==> src/rtl/datapath_pkg.sv <==
// Shared encodings for the RA/RB/RZ adder datapath control sequencer.
package datapath_pkg;

    localparam int CNT_W_DEF = 8;

    typedef enum logic [1:0] {
        S_IDLE = 2'd0,
        S_T0   = 2'd1,
        S_T1   = 2'd2,
        S_DONE = 2'd3
    } state_t;

    typedef enum logic [1:0] {
        OP_LDA  = 2'd0,
        OP_ADDA = 2'd1,
        OP_ACCB = 2'd2,
        OP_MOVB = 2'd3
    } opcode_t;

endpackage

==> src/rtl/datapath_ctrl_decode.sv <==
// Combinational strobe decode: (state, captured opcode) -> six datapath strobes.
module datapath_ctrl_decode
    import datapath_pkg::*;
(
    input  state_t  state,
    input  opcode_t op,
    output logic    ra_in,
    output logic    rb_in,
    output logic    rz_in,
    output logic    ra_out,
    output logic    rb_out,
    output logic    rz_out,
    output logic    two_step
);

    // Moore decode: strobes depend only on registered state and opcode.
    always_comb begin
        ra_in    = 1'b0;
        rb_in    = 1'b0;
        rz_in    = 1'b0;
        ra_out   = 1'b0;
        rb_out   = 1'b0;
        rz_out   = 1'b0;
        two_step = (op == OP_ADDA) || (op == OP_ACCB);
        case (state)
            S_T0: begin
                case (op)
                    OP_LDA:  ra_in = 1'b1;
                    OP_ADDA: begin ra_out = 1'b1; rz_in = 1'b1; end
                    OP_ACCB: begin rb_out = 1'b1; rz_in = 1'b1; end
                    OP_MOVB: begin ra_out = 1'b1; rb_in = 1'b1; end
                    default: ;
                endcase
            end
            S_T1: begin
                // Second step of both two-step ops writes the sum back to RB.
                if (two_step) begin
                    rz_out = 1'b1;
                    rb_in  = 1'b1;
                end
            end
            default: ;
        endcase
    end

endmodule

==> src/rtl/datapath_ctrl.sv <==
// Control sequencer for the RA/RB/RZ adder datapath.
//
// Handshake: start is sampled only while busy is low (IDLE); opcode and count
// are captured on that same edge and ignored afterwards. busy stays high from
// the first step until the DONE cycle inclusive; done pulses for exactly one
// cycle (the DONE state), and the next start is accepted one cycle later.
module datapath_ctrl
    import datapath_pkg::*;
#(
    parameter int CNT_W = CNT_W_DEF
) (
    input  logic             clock,
    input  logic             clear,
    input  logic             start,
    input  logic [1:0]       opcode,
    input  logic [CNT_W-1:0] count,
    output logic             busy,
    output logic             done,
    output logic             RAin,
    output logic             RBin,
    output logic             RZin,
    output logic             RAout,
    output logic             RBout,
    output logic             RZout,
    output state_t           state_dbg
);

    localparam logic [CNT_W-1:0] ONE = CNT_W'(1);

    state_t            state;
    state_t            state_nxt;
    opcode_t           op_q;
    logic [CNT_W-1:0]  cnt_q;
    logic [CNT_W-1:0]  iter_q;
    logic              two_step;
    logic              last_iter;
    logic              step_end;

    // Equality compare lets count = all-ones finish without the counter wrapping.
    assign last_iter = (iter_q == cnt_q);
    // An iteration ends in T0 for single-step ops and in T1 for two-step ops.
    assign step_end  = ((state == S_T0) && !two_step) || (state == S_T1);

    assign busy      = (state != S_IDLE);
    assign done      = (state == S_DONE);
    assign state_dbg = state;

    datapath_ctrl_decode u_decode (
        .state    (state),
        .op       (op_q),
        .ra_in    (RAin),
        .rb_in    (RBin),
        .rz_in    (RZin),
        .ra_out   (RAout),
        .rb_out   (RBout),
        .rz_out   (RZout),
        .two_step (two_step)
    );

    // State register; clear overrides every transition.
    always_ff @(posedge clock) begin
        if (clear) state <= S_IDLE;
        else       state <= state_nxt;
    end

    // Next-state logic.
    always_comb begin
        state_nxt = state;
        case (state)
            S_IDLE: if (start) state_nxt = S_T0;
            S_T0: begin
                if (two_step)       state_nxt = S_T1;
                else if (last_iter) state_nxt = S_DONE;
                else                state_nxt = S_T0;
            end
            S_T1:   state_nxt = last_iter ? S_DONE : S_T0;
            S_DONE: state_nxt = S_IDLE;
            default: state_nxt = S_IDLE;
        endcase
    end

    // Operand capture at acceptance and iteration counting at each iteration end.
    always_ff @(posedge clock) begin
        if (clear) begin
            op_q   <= OP_LDA;
            cnt_q  <= '0;
            iter_q <= '0;
        end else if ((state == S_IDLE) && start) begin
            op_q   <= opcode_t'(opcode);
            cnt_q  <= (count == '0) ? ONE : count;
            iter_q <= ONE;
        end else if (step_end && !last_iter) begin
            iter_q <= iter_q + ONE;
        end
    end

endmodule

==> config.mk <==
export PLATFORM = ihp-sg13g2
export DESIGN_NAME = datapath_ctrl
export DESIGN_NICKNAME = d
export VERILOG_FILES = /design/src/rtl/datapath_pkg.sv /design/src/rtl/datapath_ctrl_decode.sv /design/src/rtl/datapath_ctrl.sv
export SDC_FILE = /design/constraint.sdc
export NUM_CORES = 1
export LEC_CHECK = 0
export BUFFER_PORTS_ARGS = -buffer_cell sg13g2_buf_2
export CAP_MARGIN = 10
export CORE_AREA = 22 22 85 88
export CTS_CLUSTER_SIZE = 4
export DETAILED_ROUTE_END_ITERATION = 12
export DIE_AREA = 0 0 107 110
export PLACE_DENSITY = 0.84
export SYNTH_ARGS = -nofsm -noshare
export SYNTH_HDL_FRONTEND = slang
export SYNTH_SLANG_ARGS = --single-unit
==> constraint.sdc <==
create_clock -name clock -period 2.35 [get_ports clock]
set_clock_uncertainty 0.05 [all_clocks]
set_input_delay 0 -clock clock [delete_from_list [all_inputs] [get_ports clock]]
set_output_delay 0 -clock clock [all_outputs]
set_load 0.1 [all_outputs]
### Yosys cells after proc, flatten, opt, wreduce, memory -nomap -nowiden

Index checks and enable logic that the tools add are counted.

* $mul: 0
* magnitude comparators: 0
* $add $sub $neg: 1
* multiplexer cells: 19
* bitwise operators: 0
* equal/unequal tests: 8
* shifts and indexed selects: 0
* reductions and logical operators: 15
* divide/modulo/power cells: 0

Operators with widths (count)
* $mux W1: 13
* $add A8 B1 Y8 const B: 1
* $eq A2 B2 Y1 const B: 4
* $eq A8 B8 Y1: 1
* $logic_not A8 Y1: 1
* $mux W8: 1
* $pmux W2 S4: 1
* $mux W2: 3
* $reduce_or A2 Y1: 3
* $eq A2 B1 Y1 const B: 2
* $logic_not A2 Y1: 2
* $reduce_bool A2 Y1: 2
* $logic_and A1 B1 Y1: 3
* $logic_not A1 Y1: 2
* $logic_or A1 B1 Y1: 2
* $ne A2 B2 Y1 const B: 1
* $pmux W1 S2: 1

* memory bits (writable): 0
* output and inout port bits: 10
* bits in read-only memories: 0
* input bits: 13
* word-level logic and storage cells: 48
* flip-flop bits (word level): 20
* latch bits: 0
* memories kept: 0

### Depth between registers and ports, before layout

* depth in word-level cells: 8
* depth in mapped cells: 5
* mapped depth without buffers: 5

### Modules after synthesis

A second synthesis with hierarchy kept.

* cell total of the unflattened synthesis: 131
* area, all modules: 2062.9 µm²

By module, submodules not included
* datapath_ctrl: area an instance 1952.3 µm², cells an instance 119, seq. area each 979.8 µm², instances 1
* datapath_ctrl_decode: area an instance 110.7 µm², cells an instance 12, seq. area each 0.0 µm², instances 1

### Worst setup path before layout

No wires, ideal clock.

* kind: register to output
* start: reg state[1] (netlist: state_dbg[1])
* end: out RBin
* arrival: 1808 ps
* path buffers: 0
* cell stages (with the launch flop): 4
* slack: 492 ps
* required time: 2300 ps
* cell sequence: dfrbpq_1 nand2_1 nor2_1 a21o_1

* word-level cells in the longest chain between the ends: 2
* elaborated cells on any way between the ends: 3
* classes of those cells: eq/ne (2); mux (1)

RTL lines
* start, declared: line datapath_ctrl.sv:30 `state_t state;`
* start signal, assigned: line datapath_ctrl.sv:63 `else state <= state_nxt;`
* $eq A2 B2 Y1 or $eq A2 B1 Y1 (tied branches): line datapath_ctrl_decode.sv:25 `case (state)`
* $pmux W1 S2 (*): line datapath_ctrl_decode.sv:25
* end, declared: line datapath_ctrl.sv:20 `output logic RBin,`

Mark *: on every way between the ends. The rest lies on a longest branch, timed or not.

### Worst setup path after layout

* start: reg op_q[0]
* end: reg iter_q[7]

* word-level cells in the longest chain between the ends: 6
* elaborated cells on any way between the ends: 7
* classes of those cells: eq/ne (2); reduce/logical (5)

RTL lines
* start, declared: line datapath_ctrl.sv:32 `opcode_t op_q;`
* start signal, assigned: line datapath_ctrl.sv:89 `op_q <= opcode_t'(opcode);`
* $eq A2 B1 Y1 or $eq A2 B2 Y1 (tied branches): line datapath_ctrl_decode.sv:24 `two_step = (op == OP_ADDA) || (op == OP_ACCB);`
* $logic_or A1 B1 Y1 (*): line datapath_ctrl_decode.sv:24
* $logic_not A1 Y1 (*): line datapath_ctrl.sv:42 `assign step_end = ((state == S_T0) && !two_step) || (state == S_T1);`
* $logic_and A1 B1 Y1 (*): line datapath_ctrl.sv:42
* $logic_or A1 B1 Y1 (*): line datapath_ctrl.sv:42
* $logic_and A1 B1 Y1 (*): line datapath_ctrl.sv:92 `end else if (step_end && !last_iter) begin`
* end signal, assigned: line datapath_ctrl.sv:93 `iter_q <= iter_q + ONE;`
* end, declared: line datapath_ctrl.sv:34 `logic [CNT_W-1:0] iter_q;`

Marked as above.
A chain may end at the register's enable or synchronous reset.

==> impl_metrics.tcl <==
set metrics [dict create \
    synth_cell_type_count 25 \
    fill_cells 226 \
    die_h_um 110 \
    drt_iter0_markers 24 \
    synth_top_cell_by_area "dfrbpq_1" \
    cts.sinks 20 \
    final_cell_mix "buf_2, nand2_1, dfrbpq_1, tiehi" \
    totalWireLength_um 4060 \
    antenna_found_initial 0 \
    rows 17 \
    synthesis.area_um2 1980 \
    clk-insertion-delay-late_ns 0.20 \
    multi_input_area_um2 953 \
    worstMarginPinSlew_ns 0.305 \
    hp-class "input port to register" \
    boundaryPins 23 \
    topRoutingLayerUsed "Metal4" \
    cts_tree "done" \
    final_area_um2 2570 \
    cts_resized 0 \
    vias 975 \
    rsz0062_at_grt "false" \
    drive_above_1_share_pct 15.9 \
    grt_pass1_wl_um 6470 \
    drc 0 \
    stdcell_count 182 \
    synth-seq-cells 20 \
    fp.coreArea_um2 4040 \
    syn_area_per_cell_um2 16.1 \
    yosysWarningCount 1 \
    slowest_stage "a221oi_1" \
    wire_per_inst_um 22.3 \
    dp_hpwl_um 3060 \
    drv_fanout 0 \
    synth_compound_area_share_pct 8.51 \
    netlist_instances 123 \
    wl_metal2_um 2410 \
    finish.utilization_pct 63.6 \
    finalPower_mw 0.757 \
    leakage_nw 102 \
    synth.area.mux_share_pct 4.57 \
    cts_buffers 5 \
    antenna_cells 0 \
    path_buf_inv 0 \
    first_pass_iters 4 \
    setup_slack_ns 1.06 \
    arrival_ns 1.32 \
    metal4_length_um 207 \
    status "finished, final reports clean" \
    crit_end "iter_q[7]" \
    setup-tns-final_ns 0 \
    layout_commonest_cell "buf_2" \
    grt_use_total_pct 5.29 \
    r2r_cells 5 \
    crit_fanout 5 \
    via_per_inst 5.36 \
    wl_metal3_um 1440 \
    synth_comb_area_leader "simple AND/OR/NAND/NOR gates" \
    maxSlewHeadroom_pct 87.8 \
    synthXorXnorAreaFrac_pct 8.05 \
    pre_cts_ws_ns 1.09 \
    min_period_ns 1.29 \
    regArea_um2 980 \
    synth_area_leaders "dfrbpq_1, nand2_1, xor2_1" \
    grt_start_max_net_pins 9 \
    crit_start "op_q[0]" \
    crit_path_start_kind "register" \
    grt-ovfl-total 0 \
    required_ns 2.38 \
    ir_worst_vdd_v 0.00280 \
    globalplace.congestion 0.516 \
    finalCritPeriodShare_pct 54.8 \
    fmax_mhz 776 \
    start_util_pct 49.1 \
    timing.rr.start "op_q[0]" \
    layout.nets 197 \
    h-tree-depth 2 \
    die_width_um 107 \
    clockBufferDepth 2 \
    rr_endpoint "iter_q[7]" \
    dp_cells 165 \
    grt_pass1_vias 1016 \
    clockRootBuffer "buf_2" \
    crit_type "register to register" \
    cp-end-kind "register" \
    rrSetupSlack_ns 1.06 \
    holdWs_ns 0.0593 \
    cts.reportedPaths.clkPinSlew_ns 0.06 \
    setup-violations-final 0 \
    taps 0 \
    yosysSeqAreaShare_pct 49.4 \
    place.port_buffers 22 \
    detail-route-antenna-nets 0 \
    cp_num_cells 5 \
    placed_cell_area_um2 2330 \
    crit_family "compound AO/OA/AOI/OAI gates" \
    syn_to_final_growth_pct 29.6 \
    p_per_area_nw_per_um2 295 \
    cpPeakStageDelay_ns 0.29 \
    path_cells "xnor2_1 > nand2_2 > a221oi_1 > nand3_1 > mux2_1" \
    synth_simple_gate_area_share_pct 26.9 \
    maxSlewViolCount 0 \
    drv_cap 0 \
    dieArea_um2 11800 \
    finalHoldViolCount 0 \
    synth_top_area_share_pct 49.4 \
]
## layout make-up
type                       instances  area share (%)
clock buffer                       5            1.77
sequential                        20            38.1
tie                               20            5.65
timing repair buffer              38            16.5
multi-input combinational         95            37.1
inverter                           4           0.847
## report_power, final
group          switching [mW]  internal (mW)  total [mW]
Sequential             0.0139          0.483       0.497
Clock                  0.0711         0.0423       0.113
Combinational          0.0942         0.0520       0.146
Total                   0.179          0.577       0.757
## Yosys cell counts
| master | number |
|---|---|
| nand2_1 | 22 |
| dfrbpq_1 | 20 |
| a21oi_1 | 12 |
| nor2_1 | 11 |
| and2_1 | 8 |
| xor2_1 | 8 |
| mux2_1 | 5 |
| nand3_1 | 5 |
| nor3_1 | 5 |
| inv_1 | 4 |
| buf_1 | 3 |
| xnor2_1 | 3 |
| a21o_1 | 2 |
| nand2b_1 | 2 |
| nor2b_1 | 2 |
| nor4_1 | 2 |
| a221oi_1 | 1 |
| a22oi_1 | 1 |
| and3_1 | 1 |
| nand2_2 | 1 |
| nand3b_1 | 1 |
| nor4_2 | 1 |
| o21ai_1 | 1 |
| or4_1 | 1 |
| tiehi | 1 |
## worst register-to-register path, stage delays in order, from the launching register on
cell,delay (ns)
dfrbpq_1,0.25
xnor2_1,0.17
nand2_2,0.10
a221oi_1,0.29
nand3_1,0.16
mux2_1,0.16
## metal layers
layer / vias to the layer above / global-route usage [%]
Metal3: 22 / 7.39
Metal1: 526 / -
Metal4: 0 / 0.654
Metal5: - / 0
Metal2: 427 / 13.9
## how the worst min path moves through the flow
| stage | to | depth (start not counted) | slack (ns) | startpoint |
|---|---|---|---|---|
| after global placement | state_dbg[0] | 2 | 0.10 | clear |
| after global routing | op_q[0] | 4 | 0.07 | start |
| final | op_q[0] | 4 | 0.06 | start |
| after CTS | op_q[0] | 4 | 0.06 | start |
| after detailed placement | state_dbg[0] | 2 | 0.11 | clear |
| after floorplan | cnt_q[4] | 1 | 0.003 | clear |
## sequential cells by signal, summed over array words and instances (netlist names)
register / count
iter_q: 8
cnt_q: 8
op_q: 2
state_dbg: 2
## what timing repair did
| action | 4_1_cts | 5_1_grt |
|---|---|---|
| hold endpoints to repair | 12 | 0 |
| setup buffers | 0 | 0 |
| hold buffers | 12 | 0 |
## cell families (layout without fill, tap and decap cells)
kind of cell           count (synthesis)  count (layout)
AND/OR/NAND/NOR                       62              62
XOR/XNOR                              11              11
flip-flops                            20              20
other                                  1              20
buffers and inverters                  7              47
AO/OA/AOI/OAI                         17              17
multiplexers                           5               5
Note: power is estimated with default switching activity, not from simulation.
